$ cat src/rtl/mux4_rr_arbiter.sv
// mux4_rr_arbiter: round-robin owner select for a shared 4:1 mux, grant held until released.
// Define ARB_TIMEOUT_EN to revoke grants held longer than MAX_HOLD cycles.
module mux4_rr_arbiter #(
    parameter int MAX_HOLD = 15,
    parameter int CNT_W    = 8
) (
    input  logic       CLK,
    input  logic       RST,
    input  logic [3:0] REQ,
    input  logic       DONE,
    output logic [1:0] S,
    output logic [3:0] GNT,
    output logic       VALID,
    output logic       TIMEOUT
);
`ifdef ARB_TIMEOUT_EN
    localparam bit TO_EN = 1'b1;
`else
    localparam bit TO_EN = 1'b0;
`endif
    localparam logic [CNT_W-1:0] HOLD_LIM = CNT_W'(MAX_HOLD - 1);

    typedef enum logic {IDLE, BUSY} state_t;

    state_t           state, state_nx;
    logic [1:0]       last, last_nx, s_nx, pick, idx;
    logic [3:0]       gnt_nx;
    logic             valid_nx, timeout_nx, found, release_req, expire;
    logic [CNT_W-1:0] cnt, cnt_nx;

    // Search starts just after the last owner, so it ends up lowest priority.
    always_comb begin
        pick  = last;
        found = 1'b0;
        idx   = last;
        for (int k = 1; k <= 4; k++) begin
            idx = last + 2'(k);
            if (!found && REQ[idx]) begin
                pick  = idx;
                found = 1'b1;
            end
        end
    end

    assign release_req = DONE || !REQ[S];
    assign expire      = TO_EN && (cnt == HOLD_LIM);

    always_comb begin
        state_nx   = state;
        last_nx    = last;
        s_nx       = S;
        gnt_nx     = GNT;
        valid_nx   = VALID;
        timeout_nx = 1'b0;
        cnt_nx     = cnt;
        if (state == IDLE) begin
            if (found) begin
                state_nx = BUSY;
                s_nx     = pick;
                gnt_nx   = 4'b0001 << pick;
                valid_nx = 1'b1;
                last_nx  = pick;
                cnt_nx   = '0;
            end
        end else if (release_req || expire) begin
            state_nx   = IDLE;
            gnt_nx     = 4'b0000;
            valid_nx   = 1'b0;
            timeout_nx = !release_req;
        end else begin
            cnt_nx = (&cnt) ? cnt : cnt + 1'b1;
        end
    end

    always_ff @(posedge CLK or posedge RST) begin
        if (RST) begin
            state   <= IDLE;
            last    <= 2'd3;
            S       <= 2'd0;
            GNT     <= 4'b0000;
            VALID   <= 1'b0;
            TIMEOUT <= 1'b0;
            cnt     <= '0;
        end else begin
            state   <= state_nx;
            last    <= last_nx;
            S       <= s_nx;
            GNT     <= gnt_nx;
            VALID   <= valid_nx;
            TIMEOUT <= timeout_nx;
            cnt     <= cnt_nx;
        end
    end
endmodule

$ cat config.mk
export PLATFORM = ihp-sg13g2
export DESIGN_NAME = mux4_rr_arbiter
export DESIGN_NICKNAME = d
export VERILOG_FILES = /design/src/rtl/mux4_rr_arbiter.sv
export SDC_FILE = /design/constraint.sdc
export NUM_CORES = 1
export LEC_CHECK = 0
export ABC_AREA = 1
export BUFFER_PORTS_ARGS = -buffer_cell sg13g2_buf_4
export CAP_MARGIN = 30
export CORE_AREA = 20 20 83 86
export CTS_CLUSTER_DIAMETER = 40
export DETAILED_ROUTE_END_ITERATION = 8
export DIE_AREA = 0 0 103 106
export GPL_TIMING_DRIVEN = 0
export PLACE_DENSITY = 0.62
export SLEW_MARGIN = 20
export SYNTH_ARGS = -nofsm -noshare
export SYNTH_HDL_FRONTEND = slang
export SYNTH_SLANG_ARGS = --single-unit
$ cat constraint.sdc
create_clock -name CLK -period 1.16 [get_ports CLK]
set_input_delay 0.058 -clock CLK [delete_from_list [all_inputs] [get_ports CLK]]
set_output_delay 0.058 -clock CLK [all_outputs]
set_load 0.03 [all_outputs]
-- After elaboration in Yosys (flattened, before gate mapping)
Index checks and enable logic that the tools add are counted.
- add/sub/neg operators: 3
- multipliers: 0
- divide/modulo/power cells: 0
- $lt $le $gt $ge: 5
- equal/unequal tests: 1
- shift-type cells: 1
- muxes and demuxes: 29
- bitwise operators: 1
- reductions and logical operators: 12
- operators with widths (cell ; count):
    $mux W1 ; 17
    $lt A2 B3 Y1 const B ; 5
    $mux W4 ; 3
    $bmux W1 S2 ; 5
    $mux W2 ; 4
    $logic_not A1 Y1 ; 5
    $add A2 B2 Y2 const B ; 2
    $reduce_and A2 Y1 ; 2
    $shl A1 B2 Y4 const A ; 1
    $logic_and A1 B1 Y1 ; 3
    $add A2 B1 Y2 const B ; 1
    $ne A2 B1 Y1 const B ; 1
    $reduce_bool A2 Y1 ; 1
    $logic_or A1 B1 Y1 ; 1
    $not A1 Y1 ; 1
- register bits after elaboration: 11
- bits in latches: 0
- RAM bits: 0
- bits in read-only memories: 0
- input port bits: 7
- output and inout port bits: 8
- word-level logic and storage cells: 58
- memories kept: 0

-- Logic depth before layout (Yosys ltp)
Gate-level depths: netlist of the first run.
- depth after elaboration: 16
- depth in mapped cells: 13
- mapped depth without buffers: 12

-- Worst setup path after synthesis of the first run
No wires, ideal clock.
- path kind: reg2reg
- start point: register last[0]
- end point: register S[1]
- library setup time: 123 ps
- data arrival time: 933 ps
- slack: 104 ps
- cell stages (with the launch flop): 11
- path buffers: 1
- period minus slack after synthesis: 1056 ps
- cells stage by stage: dfrbpq_1 > buf_16 > inv_8 > nand2_2 > nand2_2 > nand2_2 > nand2_2 > a21oi_2 > nand2_1 > nand2_2 > mux2_1
- longest elaborated chain between the ends: 14
- RTL lines (element ; RTL line ; text):
    from (decl) ; 26 ; logic [1:0] last, last_nx, s_nx, pick, idx;
    from (signal assigned) ; 86 ; last <= last_nx;
    $add A2 B1 Y2 ; 37 ; idx = last + 2'(k);
    $bmux W1 S2 ; 38 ; if (!found && REQ[idx]) begin
    $mux W1 (implied by the code) ; 38 ;
    $mux W1 ; 38 ;
    $logic_not A1 Y1 ; 38 ;
    $logic_and A1 B1 Y1 ; 38 ;
    $mux W1 ; 38 ;
    $logic_not A1 Y1 ; 38 ;
    $logic_and A1 B1 Y1 ; 38 ;
    $mux W1 ; 38 ;
    $logic_not A1 Y1 ; 38 ;
    $logic_and A1 B1 Y1 ; 38 ;
    $mux W1 ; 38 ;
    $reduce_and A2 Y1 (no source line) ; - ;
    to (signal assigned) ; 87 ; S <= s_nx;
    to (decl) ; 11 ; output logic [1:0] S,
Several ways; a longest one is shown, not always the timed one. The select of a mux whose other input is x is not followed.
A chain may end at the register's enable or synchronous reset.

-- Worst setup path in the final report of the first run
- start point: register last[0]
- end point: register GNT[3]
- longest elaborated chain between the ends: 16
- RTL lines (element ; RTL line ; text):
    $add A2 B1 Y2 ; 37 ;
    $bmux W1 S2 ; 38 ;
    $mux W1 (implied by the code) ; 38 ;
    $mux W1 ; 38 ;
    $logic_not A1 Y1 ; 38 ;
    $logic_and A1 B1 Y1 ; 38 ;
    $mux W1 ; 38 ;
    $logic_not A1 Y1 ; 38 ;
    $logic_and A1 B1 Y1 ; 38 ;
    $mux W1 ; 38 ;
    $logic_not A1 Y1 ; 38 ;
    $logic_and A1 B1 Y1 ; 38 ;
    $mux W2 ; 38 ;
    $shl A1 B2 Y4 ; 60 ; gnt_nx = 4'b0001 << pick;
    $mux W4 ; 57 ; if (found) begin
    $mux W4 ; 56 ; if (state == IDLE) begin
    to (signal assigned) ; 88 ; GNT <= gnt_nx;
    to (decl) ; 12 ; output logic [3:0] GNT,
Several ways; a longest one is shown, not always the timed one. The select of a mux whose other input is x is not followed.

==> reports/summary.txt, run 1 <==
commonest non-fill, non-tap cell in the layout - nand2_1
first-pass GRT wire length - 3.96 mm
Reg area - 494 um^2
fillers - 247
min-delay src - DONE
LEAKAGE - 141 nW
Critical Path Source - last[0]
CTS tree - done
reg2reg start - last[0]
Placed Area - 1480 um^2
status - finished, violations left
Die Height - 106 um
Area Growth Syn to Fin - 31.5%
die width - 103 um
number of diodes - 0
vias in the first global route - 691
total gr overflow - 0
cell-internal power - 1.43 mW
Hold Violations, Final - 0
Clk pin slew, worst setup/hold paths - 0.06 ns
DR vias - 656
max-fanout violation count - 0
NetSw - 950 uW
fin area - 1670 um^2
Reg power frac - 32.8%
total negative setup slack - -0.0414 ns
Yosys cell types - 22
pin count of the biggest net entering global routing - 9
Critical Path RT - 1.20 ns
Syn Inst Count - 95
Final Max Tran Viols - 0
vias per inst - 5.21
Clock Tree Root - buf_2
Port Buffer Count - 13
Top Ports - 15
Sink Count - 10
PwrDens - 1420 nW/um^2
Metal2 WL - 1.46 mm
period utilisation layout - 102%
wire length on Metal3 - 911 um
share of post-route cells with drive strength above 1 - 41.3%
slew margin rel. - 91.0%
CTS Hold Bufs - 0
Cell Area, Synth - 1270 um^2
total CTS buffers - 3
effective utilization at floorplan - 33.7%
final WL - 2.38 mm
Worst-Margin Slew - 0.226 ns
syn avg cell area - 13.4 um^2
clock latency on the worst-skew pair - 0.16 ns
fin nets - 135
# DRC - 0
Multi-input gate area - 720 um^2
Finish-stage setup viols - 3
wire length on Metal4 - 17 um
critical path class - register to register
GRT Overall Usage - 3.28%
clock buffer depth - 2
maximum VDD drop - 14.1 mV
WL per Instance - 18.9 um
# rows - 16
RSZ-0062 raised after global routing - yes
core area - 3770 um^2
Ys Warns - 1
Syn Nets - 102
Synth Register Bits - 10
Iteration-0 DRC Markers - 21
switch share - 39.9%
element type at the critical path end - register
Setup Skew - 0.00520 ns
Seq/Total Area, Yosys - 38.5%
top sig layer - Metal4
pre-CTS WS - -0.382 ns
Setup crit start kind - register
Max Fclk - 847 MHz
final worst path period need - 1.18 ns
final worst slack - -0.0207 ns
most frequent cells in the layout - 20 x nand2_1, 19 x nand2_2, 14 x buf_1, 13 x buf_4
Die ar. - 10900 um^2
worst min-delay path category - input pin to register
tap cells - 0
Worst Path Max Fanout - 8
Initial DRT Pass Iterations - 4
failing checks - negative setup slack
max cap viols - 0
crit path DAT - 1.22 ns
Logic pwr share - 62.3%
Power Total - 2.38 mW
RD Place Congestion - 0.479
clock share of power - 4.9%
post-detail-place hpwl - 1.81 mm
CTS H-tree lvls - 1
initial antenna violation count - 0
antenna-violating nets left - 0
final hold slack - 0.144 ns
-- flip-flops by register name, indices dropped and copies added, names as in the netlist --
| signal | flops |
|---|---|
| state | 1 |
| VALID | 1 |
| GNT | 4 |
| S | 2 |
| last | 2 |
-- power groups by stage --
| stage | Combinational (mW) | Sequential (mW) | Clock, mW |
|---|---|---|---|
| 2_1_floorplan | 0.819 | 0.830 | 0 |
| 5_1_grt | 1.64 | 0.790 | 0.132 |
| 3_5_place_dp | 1.17 | 0.775 | 0 |
| 6_report | 1.48 | 0.780 | 0.118 |
| 3_3_place_gp | 1.13 | 0.770 | 0 |
| 4_1_cts | 1.27 | 0.773 | 0.124 |
-- per-layer routing --
metal   vias up  global-route usage (%)
Metal5        -                       0
Metal4        0                       0
Metal3        6                    4.64
Metal2      288                    9.15
Metal1      362                       -
-- worst max-delay path, cell delays in order, from the launching register on --
cell and delay, ns:
dfrbpq_2 0.21, buf_16 0.08, xor2_1 0.11, nand2_2 0.08
buf_1 0.09, nand2_1 0.03, nor2b_1 0.10, nand2_1 0.06
nand2_2 0.06, nor2b_2 0.13, nand2_2 0.07, nand2_2 0.03
-- layout make-up --
class | instances | area share [%]
tie | 1 | 0.434
sequential | 10 | 29.5
inverter | 8 | 3.36
multi-input combinational | 74 | 43.1
timing repair buffer | 29 | 21.6
buffer | 1 | 0.434
clock buffer | 3 | 1.63
-- synth_stat cells --
library cell	n	share of area [%]
nor3_1	1	0.71
inv_1	7	3.0
nand2b_1	1	0.71
dfrbpq_1	10	39
xor2_1	1	1.1
a21oi_2	1	1.1
mux2_1	1	1.4
o21ai_1	4	2.9
nand4_1	1	0.86
inv_8	1	1.4
buf_1	1	0.57
tielo	1	0.57
nand3_1	4	2.9
xnor2_1	3	3.4
buf_16	1	3.6
nor2b_2	1	1.0
nor2_1	11	6.3
nor2b_1	1	0.71
nor2_2	4	3.4
nand2_2	10	8.6
a21oi_1	1	0.71
nand2_1	29	17
-- kinds of logic after synthesis --
logic type	after synthesis	share of synthesized area (%)
multiplexers	1	1.43
AND/OR/NAND/NOR	63	41.7
flip-flops	10	38.5
other	1	0.571
XOR/XNOR	4	4.56
buffers and inverters	10	8.56
AO/OA/AOI/OAI	6	4.71
-- worst paths after layout --
kind	to	slack, ns	cells after the start
max in group asynchronous	GNT[3]	0.71	3
min	state	0.14	4
max reg2reg	GNT[3]	-0.02	11
max	GNT[3]	-0.02	11
min in group asynchronous	last[1]	0.15	2
min reg2reg	VALID	0.30	2
-- per-stage QoR --
stage | utilization [%] | std cells
floorplan | - | 95
global placement | 38.7 | 108
detailed placement | 39.3 | 111
CTS | 41.1 | 117
global route | 44.3 | 126
finish | 44.3 | 126
-- what timing repair did --
action	CTS	global route
setup buffers	4	9
cloned	0	0
resized for setup	9	14
pin swaps	4	10
setup endpoints to repair	10	9
Power figures use the tool's default switching activity.
==> inputs of run 2 (changes only) <==
BUFFER_PORTS_ARGS = -buffer_cell sg13g2_buf_2   (was -buffer_cell sg13g2_buf_4)
==> run 2 against run 1 <==
Compared with the run above:
- the run still ends with negative setup slack unresolved
- clock power is essentially flat
- global-route usage shrank 0.067 points
- register-to-register slack is essentially flat
- power shrank 1.8%
- core utilization shrank 1.9 points
- cell count grew 2.4%
- final area shrank 4.3%
- fmax is essentially flat
- sequential power shrank 0.5%
- via count grew 1.4%
==> reports/summary.txt, run 2 (same netlist as run 1, synthesis figures left out) <==
most frequent cells in the layout - 27 x nand2_1, 18 x buf_2, 16 x buf_1, 12 x nand2_2
Sink Count - 10
GRT Overall Usage - 3.21%
fillers - 248
Die ar. - 10900 um^2
max-fanout violation count - 0
Hold Violations, Final - 0
effective utilization at floorplan - 33.7%
Clk pin slew, worst setup/hold paths - 0.05 ns
RSZ-0062 raised after global routing - yes
switch share - 39.6%
fin util - 42.4%
# rows - 16
Logic pwr share - 61.8%
Max Fclk - 847 MHz
vias in the first global route - 635
final worst slack - -0.0210 ns
Non-Filler Instances - 129
Area Growth Syn to Fin - 25.8%
Final Max Tran Viols - 0
Top Ports - 15
Finish-stage setup viols - 6
total gr overflow - 0
CTS Hold Bufs - 0
RD Place Congestion - 0.479
WL per Instance - 18.9 um
PwrDens - 1460 nW/um^2
fin nets - 138
pin count of the biggest net entering global routing - 9
Setup crit start kind - register
total CTS buffers - 3
number of diodes - 0
clock buffer depth - 2
tap cells - 0
clock share of power - 5.0%
antenna-violating nets left - 0
final hold slack - 0.135 ns
Placed Cells - 111
Die Height - 106 um
initial antenna violation count - 0
critical path class - register to register
CTS tree - done
LEAKAGE - 143 nW
Clock Tree Root - buf_2
final WL - 2.44 mm
cell-internal power - 1.41 mW
post-detail-place hpwl - 1.77 mm
period utilisation layout - 102%
status - finished, violations left
Initial DRT Pass Iterations - 4
total negative setup slack - -0.0697 ns
commonest non-fill, non-tap cell in the layout - nand2_1
DR vias - 665
# DRC - 0
die width - 103 um
Iteration-0 DRC Markers - 30
NetSw - 925 uW
Port Buffer Count - 13
Top reg by flops - GNT
element type at the critical path end - register
biggest regs - GNT (4), S (2), last (2)
CTS H-tree lvls - 1
final worst path period need - 1.18 ns
core area - 3770 um^2
Critical Path RT - 1.20 ns
failing checks - negative setup slack
slew margin rel. - 91.3%
clock latency on the worst-skew pair - 0.16 ns
Worst-Margin Slew - 0.217 ns
first-pass GRT wire length - 3.76 mm
share of post-route cells with drive strength above 1 - 35.7%
R2R setup slack - -0.02 ns
worst min-delay path category - input pin to register
maximum VDD drop - 14.9 mV
max FFs per register - 4
max cap viols - 0
Setup Skew - 0.000290 ns
Worst Path Max Fanout - 8
crit path DAT - 1.22 ns
vias per inst - 5.16
Reg power frac - 33.2%
pre-CTS WS - -0.395 ns
-- run 2: cell count changes in the layout (fill, tap and decap cells not counted) --
cell,delta
buf_4,-13
buf_1,+2
nand2_1,+7
nand2_2,-7
buf_2,+14
-- run 2: timing repair --
action / in CTS / in global routing
resized for setup: 9 / 9
hold endpoints to repair: 0 / 0
pin swaps: 4 / 3
setup buffers: 7 / 9
setup endpoints to repair: 10 / 9
-- run 2: per-stage QoR --
| step | cell area [um^2] | total power, mW |
|---|---|---|
| after floorplan | 1270 | 1.65 |
| after global placement | 1390 | 1.85 |
| after detailed placement | 1410 | 1.90 |
| after CTS | 1500 | 2.13 |
| after global routing | 1600 | 2.52 |
| final | 1600 | 2.34 |
-- run 2: cell type report --
type	count	area (um^2)	share of cell area (%)
inverter	8	56.2	3.51
sequential	10	494	30.8
timing repair buffer	32	314	19.6
multi-input combinational	74	695	43.4
buffer	1	7.26	0.454
tie	1	7.26	0.454
clock buffer	3	27.2	1.70
-- run 2: worst max-delay path, stage by stage (launching register included) --
cell and delay (ns):
dfrbpq_2 0.22, buf_16 0.09, inv_8 0.03, nand2_2 0.03
nand2_2 0.07, nand2_2 0.06, nand2_2 0.06, a21oi_2 0.11
buf_2 0.11, xnor2_1 0.09, nor2_1 0.11, nand2_1 0.07
nand2_1 0.04
-- run 2: path summary, 6_finish.rpt --
path | startpoint | to | depth (start not counted)
worst max register to register | last[0] | GNT[1] | 12
worst min-delay path | DONE | state | 4
max in group asynchronous | RST | S[0] | 3
worst max-delay path | last[0] | GNT[1] | 12
worst min register to register | VALID | VALID | 2
min in group asynchronous | RST | last[0] | 2
-- run 2: routing by layer --
metal	vias to the layer above	track usage [%]	part of all wire [%]	wire, um
Metal1	368	-	-	-
Metal2	289	9.15	61	1490
Metal3	8	4.41	37	912
Metal4	0	0	1.7	42
Metal5	-	0	0	0
-- run 2: power by group through the flow --
stage	registers [mW]	logic, mW	clock network, mW
floorplan	0.830	0.819	0
global placement	0.766	1.09	0
detailed placement	0.772	1.12	0
CTS	0.767	1.24	0.123
global route	0.789	1.60	0.136
finish	0.776	1.44	0.118
==> inputs of run 3 (changes only) <==
CTS_BUF_LIST = sg13g2_buf_16   (was default)
CTS_CLUSTER_DIAMETER = 120   (was 40)
==> run 3 against run 2 <==
Compared with the run above:
- the flow still finishes with violations (negative setup slack)
- die area is the same
- count of clock-buffer cells in the layout is the same
- combinational power about the same
- first-iteration DRC count increased by 6.7%
- register-to-register slack barely moved
- final area increased by 5.8%
- highest routed layer unchanged
==> reports/summary.txt, run 3 (same netlist as run 1, synthesis figures left out) <==
status - finished, violations left
failing checks - negative setup slack
biggest regs - GNT (4), S (2), last (2)
tap cells - 0
RD Place Congestion - 0.479
post-detail-place hpwl - 1.77 mm
fin area - 1690 um^2
crit path DAT - 1.19 ns
RSZ-0062 raised after global routing - yes
clock latency on the worst-skew pair - 0.12 ns
effective utilization at floorplan - 33.7%
fillers - 234
Critical Path Source - last[0]
Critical Path RT - 1.16 ns
CTS tree - done
max-fanout violation count - 0
# DRC - 0
Die ar. - 10900 um^2
final WL - 2.44 mm
WL per Instance - 19.4 um
total gr overflow - 0
commonest non-fill, non-tap cell in the layout - nand2_1
Initial DRT Pass Iterations - 4
Hold Violations, Final - 0
Port Buffer Count - 13
fin util - 44.9%
Area Growth Syn to Fin - 33.1%
CTS Hold Bufs - 0
period utilisation layout - 102%
Top reg by flops - GNT
share of post-route cells with drive strength above 1 - 38.1%
worst min-delay path category - input pin to register
Placed Area - 1410 um^2
fin nets - 135
PwrDens - 1590 nW/um^2
DR vias - 665
Finish-stage setup viols - 5
CTS H-tree lvls - 1
core area - 3770 um^2
most frequent cells in the layout - 27 x nand2_1, 16 x buf_2, 12 x nand2_2, 12 x buf_1, 9 x nor2_2
Clk pin slew, worst setup/hold paths - 0.02 ns
Multi-input gate area - 699 um^2
Final Max Tran Viols - 0
Clock Tree Root - buf_16
Die Height - 106 um
Reg area - 494 um^2
Worst-Margin Slew - 0.217 ns
Top Ports - 15
element type at the critical path end - register
reg2reg start - last[0]
critical path class - register to register
clock buffer depth - 2
maximum VDD drop - 29.4 mV
slew margin rel. - 91.4%
# rows - 16
antenna-violating nets left - 0
GRT Overall Usage - 3.21%
LEAKAGE - 142 nW
first-pass GRT wire length - 3.77 mm
die width - 103 um
Iteration-0 DRC Markers - 32
FF-to-FF End - GNT[2]
final worst slack - -0.0254 ns
pin count of the biggest net entering global routing - 9
last element of the critical path - GNT[2]
Max Fclk - 844 MHz
max FFs per register - 4
Sink Count - 10
vias in the first global route - 631
total CTS buffers - 3
Setup crit start kind - register
final worst path period need - 1.19 ns
R2R setup slack - -0.03 ns
number of diodes - 0
initial antenna violation count - 0
max cap viols - 0
vias per inst - 5.28
Setup Skew - 0.000193 ns
R2R depth - 12
pre-CTS WS - -0.395 ns
Worst Path Max Fanout - 8
## run 3: per-layer routing
layer   track usage [%]  wire, um  vias to the layer above  share of wire (%)
Metal1                -         -                      362                  -
Metal2             9.33      1510                      297                 62
Metal3             4.28       914                        6                 37
Metal4                0        18                        0               0.74
Metal5                0         0                        -                  0
## run 3: worst max-delay path, stage by stage, from the launching register on
cell and delay, ns:
dfrbpq_2 0.20, buf_16 0.09, xor2_1 0.12, nand2_2 0.09, nand2_2 0.06, buf_2 0.08, nor2_2 0.03, nor2b_1 0.06
nand2_1 0.07, nand2_2 0.06, nor2b_2 0.11, nand2_1 0.06, nand2_1 0.03
## run 3: final cells by class
class,count,share of cell area (%)
Buffer,1,0.429
Sequential cell,10,29.2
Timing Repair Buffer,29,17.4
Multi-Input combinational cell,74,41.3
Clock buffer,3,8.04
Inverter,8,3.32
Tie cell,1,0.429
## run 3: where the power goes
part	internal, mW	total, mW	switching (mW)
clock	0.376	0.481	0.105
combinational	0.656	1.42	0.768
sequential	0.697	0.785	0.0879
total	1.73	2.69	0.961
## run 3: what timing repair did
action                     in CTS  in global routing
setup endpoints to repair      10                  9
hold endpoints to repair        0                  0
setup buffers                   5                  8
pin swaps                       4                  7
gates resized for setup        10                 10
## run 3: worst min path at each step
stage	startpoint	endpoint	slack, ns	cells after the start
after global routing	RST	last[1]	0.20	2
after CTS	DONE	state	0.18	4
final	DONE	state	0.18	4
after detailed placement	VALID	VALID	0.28	2
after global placement	VALID	VALID	0.28	2
after floorplan	DONE	state	0.22	3
## run 3: stage by stage
stage | hold slack [ns] | setup TNS [ns] | std cells | power [mW]
final | 0.180 | -0.102 | 126 | 2.69
after floorplan | 0.222 | 0 | 95 | 1.65
after detailed placement | 0.285 | -2.90 | 111 | 1.90
after global placement | 0.281 | 0 | 108 | 1.85
after global routing | 0.201 | -0.779 | 126 | 2.88
after CTS | 0.179 | 0 | 118 | 2.50
